## src/rtl/prefix_adder_pipe.sv

```systemverilog
// Pipelined Sklansky prefix adder/subtractor with valid/ready handshake.
// A single global enable stalls every stage while the output beat is not taken.
module prefix_adder_pipe #(
    parameter int unsigned WIDTH      = 32,
    parameter int unsigned PIPE_EVERY = 2
) (
    input  logic             clk,
    input  logic             reset,
    input  logic             in_valid,
    output logic             in_ready,
    input  logic [WIDTH-1:0] a,
    input  logic [WIDTH-1:0] b,
    input  logic             cin,
    input  logic             sub,
    output logic             out_valid,
    input  logic             out_ready,
    output logic [WIDTH-1:0] s,
    output logic             cout,
    output logic             ovf
);
    localparam int unsigned LEVELS = $clog2(WIDTH);

    logic w_en;
    assign w_en     = !(out_valid && !out_ready);
    assign in_ready = w_en;

    // Carry-in is folded into bit 0's generate so the tree stays a power of two;
    // the raw propagate still travels for the sum XOR.
    logic [WIDTH-1:0] w_beff;
    logic [WIDTH-1:0] w_p0;
    logic [WIDTH-1:0] w_g0;
    logic             w_c0;
    always_comb begin
        w_beff  = sub ? ~b : b;
        w_c0    = sub ? 1'b1 : cin;
        w_p0    = a ^ w_beff;
        w_g0    = a & w_beff;
        w_g0[0] = w_g0[0] | (w_p0[0] & w_c0);
    end

    logic [WIDTH-1:0] r_g0;
    logic [WIDTH-1:0] r_p0;
    logic             r_c00;
    logic             r_v0;
    always_ff @(posedge clk) begin
        if (reset) begin
            r_v0 <= 1'b0;
        end else if (w_en) begin
            r_v0  <= in_valid;
            r_g0  <= w_g0;
            r_p0  <= w_p0;
            r_c00 <= w_c0;
        end
    end

    logic [LEVELS:0][WIDTH-1:0] w_G;
    logic [LEVELS:0][WIDTH-1:0] w_P;
    logic [LEVELS:0][WIDTH-1:0] w_ps;
    logic [LEVELS:0]            w_c0s;
    logic [LEVELS:0]            w_v;

    assign w_G[0]   = r_g0;
    assign w_P[0]   = r_p0;
    assign w_ps[0]  = r_p0;
    assign w_c0s[0] = r_c00;
    assign w_v[0]   = r_v0;

    for (genvar k = 1; k <= LEVELS; k++) begin : g_lvl
        logic [WIDTH-1:0] w_gn;
        logic [WIDTH-1:0] w_pn;

        for (genvar i = 0; i < WIDTH; i++) begin : g_bit
            if (((i >> (k - 1)) & 1) == 1) begin : g_comb
                localparam int J = ((i >> (k - 1)) << (k - 1)) - 1;
                assign w_gn[i] = w_G[k-1][i] | (w_P[k-1][i] & w_G[k-1][J]);
                assign w_pn[i] = w_P[k-1][i] & w_P[k-1][J];
            end else begin : g_pass
                assign w_gn[i] = w_G[k-1][i];
                assign w_pn[i] = w_P[k-1][i];
            end
        end

        if (((k % PIPE_EVERY) == 0) && (k < LEVELS)) begin : g_reg
            logic [WIDTH-1:0] r_g;
            logic [WIDTH-1:0] r_p;
            logic [WIDTH-1:0] r_ps;
            logic             r_c0;
            logic             r_v;
            always_ff @(posedge clk) begin
                if (reset) begin
                    r_v <= 1'b0;
                end else if (w_en) begin
                    r_v  <= w_v[k-1];
                    r_g  <= w_gn;
                    r_p  <= w_pn;
                    r_ps <= w_ps[k-1];
                    r_c0 <= w_c0s[k-1];
                end
            end
            assign w_G[k]   = r_g;
            assign w_P[k]   = r_p;
            assign w_ps[k]  = r_ps;
            assign w_c0s[k] = r_c0;
            assign w_v[k]   = r_v;
        end else begin : g_wire
            assign w_G[k]   = w_gn;
            assign w_P[k]   = w_pn;
            assign w_ps[k]  = w_ps[k-1];
            assign w_c0s[k] = w_c0s[k-1];
            assign w_v[k]   = w_v[k-1];
        end
    end

    // Group propagate of the last level has no consumer.
    logic [WIDTH-1:0] w_unused_p;
    assign w_unused_p = w_P[LEVELS];

    logic [WIDTH-1:0] w_carry;
    logic [WIDTH-1:0] w_s;
    logic             w_cout;
    logic             w_ovf;
    always_comb begin
        w_carry = {w_G[LEVELS][WIDTH-2:0], w_c0s[LEVELS]};
        w_s     = w_ps[LEVELS] ^ w_carry;
        w_cout  = w_G[LEVELS][WIDTH-1];
        w_ovf   = w_G[LEVELS][WIDTH-2] ^ w_G[LEVELS][WIDTH-1];
    end

    logic [WIDTH-1:0] r_s;
    logic             r_cout;
    logic             r_ovf;
    logic             r_out_valid;
    always_ff @(posedge clk) begin
        if (reset) begin
            r_out_valid <= 1'b0;
            r_s         <= '0;
            r_cout      <= 1'b0;
            r_ovf       <= 1'b0;
        end else if (w_en) begin
            r_out_valid <= w_v[LEVELS];
            r_s         <= w_s;
            r_cout      <= w_cout;
            r_ovf       <= w_ovf;
        end
    end

    assign out_valid = r_out_valid;
    assign s         = r_s;
    assign cout      = r_cout;
    assign ovf       = r_ovf;
endmodule

```

## config.mk

```make
export PLATFORM = ihp-sg13g2
export DESIGN_NAME = prefix_adder_pipe
export DESIGN_NICKNAME = d
export VERILOG_FILES = /design/src/rtl/prefix_adder_pipe.sv
export SDC_FILE = /design/constraint.sdc
export NUM_CORES = 1
export LEC_CHECK = 0
export BUFFER_PORTS_ARGS = -buffer_cell sg13g2_buf_2
export CAP_MARGIN = 10
export CORE_MARGIN = 20
export CORE_UTILIZATION = 52
export CTS_CLUSTER_DIAMETER = 80
export DETAILED_ROUTE_END_ITERATION = 6
export PLACE_DENSITY = 0.74
export SETUP_SLACK_MARGIN = 0.5
export SKIP_LAST_GASP = 1
export SLEW_MARGIN = 10
export SYNTH_ARGS = -nofsm -noshare
export SYNTH_HDL_FRONTEND = slang
export SYNTH_SLANG_ARGS = --single-unit
```

## constraint.sdc

```tcl
create_clock -name clk -period 2.8 [get_ports clk]
set_clock_uncertainty 0.05 [all_clocks]
set_input_delay 0.56 -clock clk [delete_from_list [all_inputs] [get_ports clk]]
set_output_delay 0.56 -clock clk [all_outputs]
set_load 0.05 [all_outputs]
```

## ihp-sg13g2_excerpts/config.mk

```make
# Some lines of ihp-sg13g2/config.mk
# The design's config.mk overrides what is set with ?=.
export DONT_USE_CELLS += \
sg13g2_lgcp_1 \
sg13g2_sighold \
sg13g2_slgcp_1 \
sg13g2_dfrbp_2
export IO_PLACER_V ?= Metal2
export IO_PLACER_H ?= Metal3
export CORE_MARGIN ?= 17.5
export PLACE_DENSITY ?= 0.65
export MIN_ROUTING_LAYER    ?= Metal2
export MAX_ROUTING_LAYER    ?= Metal5
```

## ihp-sg13g2_excerpts/tech.lef

```lef
# Some lines of ihp-sg13g2/lef/sg13g2_tech.lef
LAYER Metal2
  TYPE ROUTING ;
  DIRECTION VERTICAL ;
  PITCH 0.48 ;
  WIDTH 0.20 ;
END Metal2
LAYER Metal3
  TYPE ROUTING ;
  DIRECTION HORIZONTAL ;
  PITCH 0.42 ;
  WIDTH 0.20 ;
END Metal3
LAYER Metal4
  TYPE ROUTING ;
  DIRECTION VERTICAL ;
  PITCH 0.48 ;
  WIDTH 0.20 ;
END Metal4
LAYER Metal5
  TYPE ROUTING ;
  DIRECTION HORIZONTAL ;
  PITCH 0.42 ;
  WIDTH 0.20 ;
END Metal5
# Some lines of ihp-sg13g2/lef/sg13g2_stdcell.lef
SITE CoreSite
  CLASS CORE ;
  SIZE 0.48 BY 3.78 ;
END CoreSite
```

## ihp-sg13g2_excerpts/setRC.tcl

```tcl
# Some lines of ihp-sg13g2/setRC.tcl
# Resistance in kohm and capacitance in pF, per um of wire. Final timing uses extracted values instead.
set_layer_rc -layer Metal2 -resistance 2.53519E-03 -capacitance 1.69121E-04
set_layer_rc -layer Metal3 -resistance 1.54329E-03 -capacitance 1.82832E-04
set_layer_rc -layer Metal4 -resistance 6.31424E-04 -capacitance 1.66454E-04
set_layer_rc -layer Metal5 -resistance 6.84051E-04 -capacitance 8.57431E-05
set_wire_rc -signal -resistance 2.07259E-03 -capacitance 1.73072E-04
set_wire_rc -clock -resistance 2.48603E-03 -capacitance 1.44812E-04
```

## ihp-sg13g2_excerpts/cells.lib

```liberty
/* Parts of the Liberty data used for synthesis and timing (excerpt, values as in the source). It
   holds, for a selection of cell families, the type with the most total area after synthesis (run
   1). Some cells of the worst setup path after synthesis (run 1) are included. Some of that path's
   arcs have their delay table, with only the index points near the path's slews and loads. Other
   cells, attributes and tables are omitted. */
/* ihp-sg13g2/lib/sg13g2_stdcell_typ_1p20V_25C.lib */
library (sg13g2_stdcell_typ_1p20V_25C) {
  delay_model : table_lookup;
  capacitive_load_unit (1,pf);
  leakage_power_unit : "1pW";
  time_unit : "1ns";
  voltage_unit : "1V";
  nom_temperature : 25;
  nom_voltage : 1.2;
  operating_conditions (sg13g2_stdcell_typ_1p20V_25C) {
    process : 1;
    temperature : 25;
    voltage : 1.2;
  }
  lu_table_template (TIMING_DELAY_7x7ds1) {
    variable_1 : input_net_transition;
    variable_2 : total_output_net_capacitance;
  }
  cell (sg13g2_buf_2) {
    area : 9.072;
    pin (X) {
      direction : "output";
      function : "A";
      timing () {
        related_pin : "A";
        timing_sense : positive_unate;
        timing_type : combinational;
        cell_rise (TIMING_DELAY_7x7ds1) {
          index_1 ("0.0186, 0.0966");
          index_2 ("0.0468, 0.078");
          values ( \
            "0.126202, 0.169967", \
            "0.164723, 0.20844" \
          );
        }
      }
    }
    pin (A) {
      direction : "input";
      capacitance : 0.00261926;
    }
  }
  cell (sg13g2_buf_4) {
    area : 14.5152;
    pin (X) {
      direction : "output";
      function : "A";
      timing () {
        related_pin : "A";
        timing_sense : positive_unate;
        timing_type : combinational;
        cell_rise (TIMING_DELAY_7x7ds1) {
          index_1 ("0.0186, 0.0966");
          index_2 ("0.001, 0.0936");
          values ( \
            "0.0708627, 0.146472", \
            "0.112562, 0.189354" \
          );
        }
      }
    }
    pin (A) {
      direction : "input";
      capacitance : 0.00370215;
    }
  }
  cell (sg13g2_buf_8) {
    area : 23.5872;
    pin (X) {
      direction : "output";
      function : "A";
      timing () {
        related_pin : "A";
        timing_sense : positive_unate;
        timing_type : combinational;
        cell_fall (TIMING_DELAY_7x7ds1) {
          index_1 ("0.0186, 0.0966, 0.174");
          index_2 ("0.001, 0.1872, 0.312");
          values ( \
            "0.0630408, 0.128584, 0.164302", \
            "0.100198, 0.166951, 0.202729", \
            "0.124937, 0.193854, 0.229647" \
          );
        }
      }
    }
    pin (A) {
      direction : "input";
      capacitance : 0.00856578;
    }
  }
  cell (sg13g2_dfrbpq_1) {
    area : 48.9888;
    cell_leakage_power : 510.516;
    pin (Q) {
      direction : "output";
      function : "IQ";
    }
    pin (CLK) {
      direction : "input";
      capacitance : 0.00276968;
    }
    pin (D) {
      direction : "input";
      capacitance : 0.00141962;
    }
    pin (RESET_B) {
      direction : "input";
      capacitance : 0.00508666;
    }
    ff (IQ,IQN) {
      clear : "RESET_B'";
      clocked_on : "CLK";
      next_state : "D";
    }
  }
  cell (sg13g2_inv_2) {
    area : 7.2576;
    pin (Y) {
      direction : "output";
      function : "!(A)";
      timing () {
        related_pin : "A";
        timing_sense : negative_unate;
        timing_type : combinational;
        cell_rise (TIMING_DELAY_7x7ds1) {
          index_1 ("0.0186, 0.0966, 0.174");
          index_2 ("0.001, 0.0468");
          values ( \
            "0.0178818, 0.0843021", \
            "0.0336635, 0.126716", \
            "0.0413265, 0.160105" \
          );
        }
      }
    }
    pin (A) {
      direction : "input";
      capacitance : 0.00567488;
    }
  }
  cell (sg13g2_mux2_1) {
    area : 18.144;
    cell_leakage_power : 246.339;
    pin (X) {
      direction : "output";
      function : "(!S*A0)+(S*A1)";
    }
    pin (A0) {
      direction : "input";
      capacitance : 0.00278055;
    }
    pin (A1) {
      direction : "input";
      capacitance : 0.00288461;
    }
    pin (S) {
      direction : "input";
      capacitance : 0.00505031;
    }
  }
  cell (sg13g2_nor2b_2) {
    area : 12.7008;
    pin (Y) {
      direction : "output";
      function : "!(A+!B_N)";
      timing () {
        related_pin : "A";
        timing_sense : negative_unate;
        timing_type : combinational;
        cell_fall (TIMING_DELAY_7x7ds1) {
          index_1 ("0.0186, 0.0966");
          index_2 ("0.001, 0.0468, 0.078");
          values ( \
            "0.0200522, 0.0762119, 0.112291", \
            "0.0392955, 0.122412, 0.161426" \
          );
        }
      }
    }
    pin (A) {
      direction : "input";
      capacitance : 0.00567165;
    }
    pin (B_N) {
      direction : "input";
      capacitance : 0.00268047;
    }
  }
  cell (sg13g2_o21ai_1) {
    area : 9.072;
    cell_leakage_power : 126.64;
    pin (Y) {
      direction : "output";
      function : "!((A1+A2)*B1)";
    }
    pin (A1) {
      direction : "input";
      capacitance : 0.00337155;
    }
    pin (A2) {
      direction : "input";
      capacitance : 0.0033406;
    }
    pin (B1) {
      direction : "input";
      capacitance : 0.00320963;
    }
  }
  cell (sg13g2_xor2_1) {
    area : 14.5152;
    cell_leakage_power : 184.817;
    pin (X) {
      direction : "output";
      function : "(A^B)";
    }
    pin (A) {
      direction : "input";
      capacitance : 0.00574527;
    }
    pin (B) {
      direction : "input";
      capacitance : 0.00513561;
    }
  }
}
```

; ---- The excerpt's cells in the synthesized netlist (run 1)
[synth_cell_usage]
columns = cell_type, n, area_um2
row1 = dfrbpq_1, 269, 13178.0
row2 = mux2_1, 94, 1705.5
row3 = o21ai_1, 137, 1242.9
row4 = xor2_1, 71, 1030.6
row5 = buf_8, 18, 424.6
row6 = buf_4, 18, 261.3
row7 = buf_2, 20, 181.4
row8 = inv_2, 2, 14.5
row9 = nor2b_2, 1, 12.7
row10 = types not in the excerpt (16), 404, 3454.6
row11 = total, 1034, 21506.0

; ---- Slew, load and delay along the worst setup path after synthesis (run 1)
; Ideal clock, no wire load.
[synth_path_start]
kind = input to output
input_arrival_ns = 0.5600
[synth_path_arcs]
columns = cell_type, arc, edges, in_slew_ns, output_load_pF, arc_delay_ns, t_out_ns
row1 = nor2b_2, A to Y, rise to fall, 0.0000, 0.0084, 0.0235, 0.5835
row2 = buf_8, A to X, fall to fall, 0.0351, 0.0331, 0.0822, 0.6658
row3 = inv_2, A to Y, fall to rise, 0.0284, 0.0070, 0.0289, 0.6947
row4 = buf_4, A to X, rise to rise, 0.0235, 0.0288, 0.0962, 0.7909
row5 = buf_2, A to X, rise to rise, 0.0457, 0.0770, 0.1820, 0.9729
[synth_capture]
arrival_ns = 0.9729
required_ns = 2.1900
slack_ns = 1.2171

==> results.yml, run 1 <==
status:
  status: "finished, final reports clean"
sta:
  drv_fanout: 0
  tightest_slew_ns: 0.3119
  post-route-period-util_pct: 55.55
  max_slew_margin_pct: 87.56
  fin_tns_setup_ns: 0
  hold_violations: 0
  rsz0062_at_grt: "false"
  finalSetupViolCount: 0
  drv_slew: 0
  fmax_ghz: 0.6429
  fin_crit_ns: 1.555
worst_setup_path:
  path_cells: "buf_2 -> nor2b_2 -> inv_2 -> nand2_1 -> buf_1 -> buf_1 -> buf_1 -> mux2_1"
  cp_top_family: "buffers and inverters"
  cp.arrival_ns: 1.69
  reg2reg_to: "g_lvl[2].g_reg.r_g[16]"
  cp_slowest_cell: "buf_1"
  crit_top_cell: "buf_1"
  worstPathRequired_ns: 2.93
  critical_path_class: "primary input to flip-flop"
  endpoint_kind: "flip-flop"
  r2r_start: "out_valid"
  crit_buf_inv: 5
  max_stage_delay_ns: 0.20
  cp-start-kind: "primary input"
  crit_fanout: 8
  reg2regPathDepth: 7
  rrSetupSlack_ns: 1.34
clocking:
  clock_tree.root_cell: "buf_8"
  clock-sinks: 269
  ctsResizeCount: 0
  cts-hold-fix-buffers: 0
  cts_buffer_depth: 3
  cts_setup_buffers: 0
  clk_latency_ns: 0.31
  cts_tree: "built"
  cts-htree-levels: 3
  clk_pin_slew_ns: 0.02
  cts_buffers: 43
pwr:
  p_switching_mw: 2.084
  p_per_area_nw_per_um2: 418.9
  power.internal_mw: 8.878
  p_leak_nw: 1084
  vdd_ir_drop_max_mv: 9.799
  combPwrFrac_pct: 10.9
  p_sw_share_pct: 19.01
  clkPwrFrac_pct: 31.2
  power_frac_seq_pct: 57.8
min_path:
  hp-start: "g_lvl[4].g_reg.r_g[21]"
  hold_path_end: "g_lvl[4].g_reg.r_g[21]"
  hp-class: "flip-flop to flip-flop"
  holdPathStages: 2
route:
  drc: 0
  first_pass_iters: 4
  avgRoutedWirePerCell_um: 22.75
  vias_per_cell: 5.120
  num_vias: 7583
  routed_wl_um: 33690
  route.antenna.remaining_nets: 0
  initialDrtViolationCount: 206
floorplan:
  taps: 0
  die_h_um: 243.4
  die-area_sq_um: 59230
  ios: 106
  placementRows: 53
  fp.coreArea_sq_um: 40680
  die_x_um: 243.4
  start_util_pct: 52.87
final_layout:
  area_growth_pct: 21.69
  antenna-diode-count: 0
  drive_gt1_share_pct: 11.01
  finalNonFillerCells: 1481
  nets: 1545
  fill_cells: 1926
global_route:
  first_global_vias: 8164
  gr-total-overflow: 0
  grt_max_degree: 9
  grt_usage_pct: 7.602
  grt_pass1_wl_um: 52840
  grt_antenna_before_repair: 0
logic_synthesis:
  synth_top_area_cell: "dfrbpq_1"
  yosys_warnings: 1
  syn_area_per_cell_sq_um: 20.80
  netlist_area_sq_um: 21510
  synthCells: 1034
  synth.distinct_cells: 25
  yosysMostFrequentCell: "dfrbpq_1"
  synth-seq-cells: 269
  synth_top_flop_cell: "dfrbpq_1"
  netlist_top_cells_count: "269 x dfrbpq_1, 137 x o21ai_1, 94 x mux2_1"
  yosysSeqAreaShare_pct: 61.28
  synth_top_area_share_pct: 61.28
  synthTopCellsByArea: "dfrbpq_1 61%, mux2_1 7.9%, o21ai_1 5.8%"
flow_run:
  cap_violations: 0
place:
  gpl.final_weighted_congestion: 0.5034
  dpl.cell_count: 1430
  dp_hpwl_um: 25840
  io_buffers: 105
worst reg2reg max path, delay by kind of cell, from the launching register on:
family / cells / stage delay [ns]
buffers and inverters: 4 / 0.64
and+or+nand+nor: 2 / 0.28
muxes: 1 / 0.20
DFF: 1 / 0.17
cells in the final DEF, fill, tap and decap left out, drive strengths merged:
cell type  instances
nand4             11
mux2              94
a21o              26
nor2              52
and2               1
nor3              18
nand2             73
nor2b              2
a21oi             61
xnor2             26
and3               2
inv               68
nand3             57
o21ai            137
xor2              71
dfrbpq           269
a22oi              1
tiehi            269
buf              243
flip-flops by register name, indices dropped and copies added (netlist names):
| register | flops |
|---|---|
| g_lvl.g_reg.r_ps | 54 |
| r_c00 | 1 |
| g_lvl.g_reg.r_g | 64 |
| cout | 1 |
| ovf | 1 |
| s | 32 |
| g_lvl.g_reg.r_p | 46 |
| r_p0 | 32 |
| r_v0 | 1 |
| out_valid | 1 |
| g_lvl.g_reg.r_v | 2 |
| r_g0 | 32 |
| g_lvl.g_reg.r_c0 | 2 |
cell families after synthesis:
kind of cell | share of synthesized area, %
flops | 61.28
compound gates | 9.938
mux | 7.930
other cells | 0.03375
simple gates | 8.217
xor+xnor | 6.547
buf+inv | 6.058
routing by layer:
layer | GRT usage (%) | wire, um | vias to the layer above
Metal4 | 0 | 112 | 0
Metal1 | - | - | 4317
Metal2 | 17.73 | 17330 | 3239
Metal3 | 13.12 | 16250 | 27
Metal5 | 0 | 0 | -
through the flow:
| stage | total power [mW] | util (%) | setup slack [ns] | hold slack, ns | area [sq um] |
|---|---|---|---|---|---|
| 4_1_cts | 11.03 | 64.34 | 1.258 | 0.2336 | 26170 |
| 3_5_place_dp | 7.584 | 59.32 | 0.9547 | 0.2266 | 24130 |
| 6_report | 10.96 | 64.34 | 1.245 | 0.2338 | 26170 |
| 5_1_grt | 11.32 | 64.34 | 1.165 | 0.2455 | 26170 |
| 2_1_floorplan | 7.205 | - | 1.217 | 0.2121 | 23450 |
| 3_3_place_gp | 7.541 | 59.32 | 0.9927 | 0.2220 | 24130 |
layout make-up:
type                       count  area, sq um  area share [%]
clock inverter                 2        12.70         0.04853
inverter                      66        362.9           1.387
tie                          269         1952           7.460
timing repair buffer         194         1620           6.191
clock buffer                  49         2027           7.744
multi-input combinational    632         7018           26.82
sequential                   269        13180           50.35
power by group through the flow:
stage / Sequential (mW) / Clock [mW] / Combinational (mW)
after detailed placement: 6.39 / 0 / 1.20
final: 6.34 / 3.43 / 1.20
after global placement: 6.37 / 0 / 1.17
after CTS: 6.35 / 3.46 / 1.21
after floorplan: 6.49 / 0 / 0.716
after global routing: 6.41 / 3.59 / 1.32
how the worst max path moves through the flow:
stage / from / end / slack [ns] / cells past startpoint
4_1_cts: out_ready / in_ready / 1.26 / 4
3_3_place_gp: out_ready / g_lvl[2].g_reg.r_g[16] / 0.99 / 8
6_report: out_ready / g_lvl[2].g_reg.r_g[16] / 1.24 / 8
3_5_place_dp: out_ready / g_lvl[2].g_reg.r_g[16] / 0.95 / 8
5_1_grt: out_ready / r_g0[18] / 1.17 / 9
2_1_floorplan: out_ready / in_ready / 1.22 / 5
Power figures use the tool's default switching activity.
==> run 2, diff against run 1 <==
Settings changed: ABC_AREA set to 1.
Clock period 2.8 ns to 1.58 ns, I/O delays scaled along.
==> run 2 against run 1 <==
Effect of this change:
- first-iteration DRC count is 60% higher
- highest routed layer is now Metal5
- routed wire length is 12% higher
- sequential cell count unchanged
- largest power group unchanged
- final area is 9.8% higher
- critical path depth is 2 higher
- non-clock buffer count up 46
- clock power rose by 78%
- cell count is 12% higher
- sequential share of layout area shrank 4.5 points
- clock-buffer cell count up 1
==> results.yml, run 2 <==
status:
  status: "finished, final reports clean"
pwr:
  finalPower_mw: 19.51
  vdd_ir_drop_max_mv: 12.29
  p_per_area_nw_per_um2: 679.0
  p_leak_nw: 998.3
flow_run:
  cap_violations: 0
global_route:
  grt_max_degree: 9
  grt_usage_pct: 7.993
  first_global_vias: 9165
  gr-total-overflow: 0
  grt_pass1_wl_um: 56600
  grt_antenna_before_repair: 0
logic_synthesis:
  netlist_area_sq_um: 21770
  synth_top_flop_cell: "dfrbpq_1"
  synth_top_area_cell: "dfrbpq_1"
  yosysMostFrequentCell: "dfrbpq_1"
  syn_area_per_cell_sq_um: 18.63
  synthCells: 1169
  yosys_warnings: 1
  synth.distinct_cells: 24
  synth_top_area_share_pct: 60.52
  netlist_top_cells_count: "269 x dfrbpq_1, 220 x nand2_1, 171 x o21ai_1"
  yosysSeqAreaShare_pct: 60.52
  synthTopCellsByArea: "dfrbpq_1 61%, nand2_1 7.3%, o21ai_1 7.1%"
  synth-seq-cells: 269
clocking:
  clock_tree.root_cell: "buf_8"
  cts-hold-fix-buffers: 0
  cts_buffers: 43
  cts-htree-levels: 3
  clock-sinks: 269
  clk_latency_ns: 0.31
  clk_pin_slew_ns: 0.03
  cts_tree: "built"
  cts_buffer_depth: 3
final_layout:
  area_growth_pct: 31.97
  final_common_cell: "tiehi"
  reg_top3: "g_lvl.g_reg.r_g: 64 flops, g_lvl.g_reg.r_ps: 54 flops, g_lvl.g_reg.r_p: 46 flops"
  layout_common_cells: "269 x tiehi, 268 x dfrbpq_1, 181 x nand2_1, 171 x o21ai_1, 129 x buf_2"
  antenna-diode-count: 0
  largest_reg_flops: 64
  top_register: "g_lvl.g_reg.r_g"
  final_area_sq_um: 28740
  nets: 1728
  drive_gt1_share_pct: 20.81
place:
  dp_hpwl_um: 27640
  gpl.final_weighted_congestion: 0.5086
  io_buffers: 105
  post_dp_cell_area_sq_um: 24610
worst_setup_path:
  critical_path_class: "flip-flop to flip-flop"
  crit_fanout: 8
  worstPathRequired_ns: 1.72
  cp-start-kind: "flip-flop"
  cp.arrival_ns: 1.26
  endpoint_kind: "flip-flop"
sta:
  fmax_ghz: 0.8944
  finalSetupViolCount: 0
  fin_hold_ws_ns: 0.1067
  drv_slew: 0
  rsz0062_at_grt: "true"
  max_slew_margin_pct: 89.91
  fin_crit_ns: 1.118
  hold_violations: 0
  fin_tns_setup_ns: 0
  drv_fanout: 0
  post-route-period-util_pct: 70.77
  tightest_slew_ns: 0.2530
floorplan:
  fp.coreArea_sq_um: 40870
  die_x_um: 244.6
  taps: 0
  die-area_sq_um: 59840
  ios: 106
  placementRows: 53
  start_util_pct: 53.28
  die_h_um: 244.6
route:
  first_pass_iters: 4
  avgRoutedWirePerCell_um: 22.60
  routed_wl_um: 37580
  route.antenna.remaining_nets: 0
  num_vias: 8608
  initialDrtViolationCount: 329
  drc: 0
  vias_per_cell: 5.176
min_path:
  hp-class: "primary input to flip-flop"
## run 2: routing by layer
| layer | wire length, um | GRT usage (%) | vias to the layer above |
|---|---|---|---|
| Metal5 | 39 | 0 | - |
| Metal4 | 253 | 0 | 4 |
| Metal3 | 17890 | 14.58 | 68 |
| Metal2 | 19390 | 17.64 | 3755 |
| Metal1 | - | - | 4781 |
## run 2: through the flow
stage          worst slack (ns)  std cells  utilization (%)
2_1_floorplan            0.5038       1437                -
3_3_place_gp             0.1832       1588            60.23
4_1_cts                  0.4182       1650            67.12
3_5_place_dp             0.1535       1588            60.23
5_1_grt                  0.3861       1663            70.31
6_report                 0.4619       1663            70.31
## run 2: cell type report
type                       count  area (sq um)
timing repair buffer         240          3683
clock buffer                  50          2050
tie                          269          1952
fill                        1791         12130
inverter                      72         391.9
sequential                   269         13180
multi-input combinational    763          7479
## run 2: worst paths after layout
path | start | to | slack, ns | depth (start not counted)
setup / recovery | out_valid | g_lvl[2].g_reg.r_g[7] | 0.46 | 10
hold / removal | reset | out_valid | 0.11 | 2
setup reg to reg | out_valid | g_lvl[2].g_reg.r_g[7] | 0.46 | 10
hold reg to reg | r_p0[10] | r_p0[10] | 0.23 | 2
## run 2: cells by family (layout without fill, tap and decap cells)
kind of cell           Yosys count  count (layout)  synth area share, %
AND/OR/NAND/NOR                353             353                12.30
buffers and inverters          136             362                6.508
other                            1             269              0.03333
AO/OA/AOI/OAI                  301             301                12.64
flip-flops                     269             269                60.52
XOR/XNOR                        65              65                4.333
multiplexers                    44              44                3.666
## run 2: critical path, cell delays in order, from the launching register on
cell	delay, ns
dfrbpq_2	0.18
nand2b_2	0.05
buf_2	0.08
nand2_2	0.05
buf_8	0.11
buf_4	0.08
buf_8	0.08
buf_2	0.08
nor2b_2	0.09
o21ai_1	0.09
nand2_1	0.04
## run 2: power by group
group          internal [mW]  switching, mW
sequential              10.6          0.459
clock                   4.12           1.98
combinational           1.04           1.33
## run 2: repair_timing
action                                  4_1_cts  5_1_grt
endpoints found under the setup margin      151      238
setup buffers                                12       13
pin swaps                                     4       29
gates resized for setup                     100      171
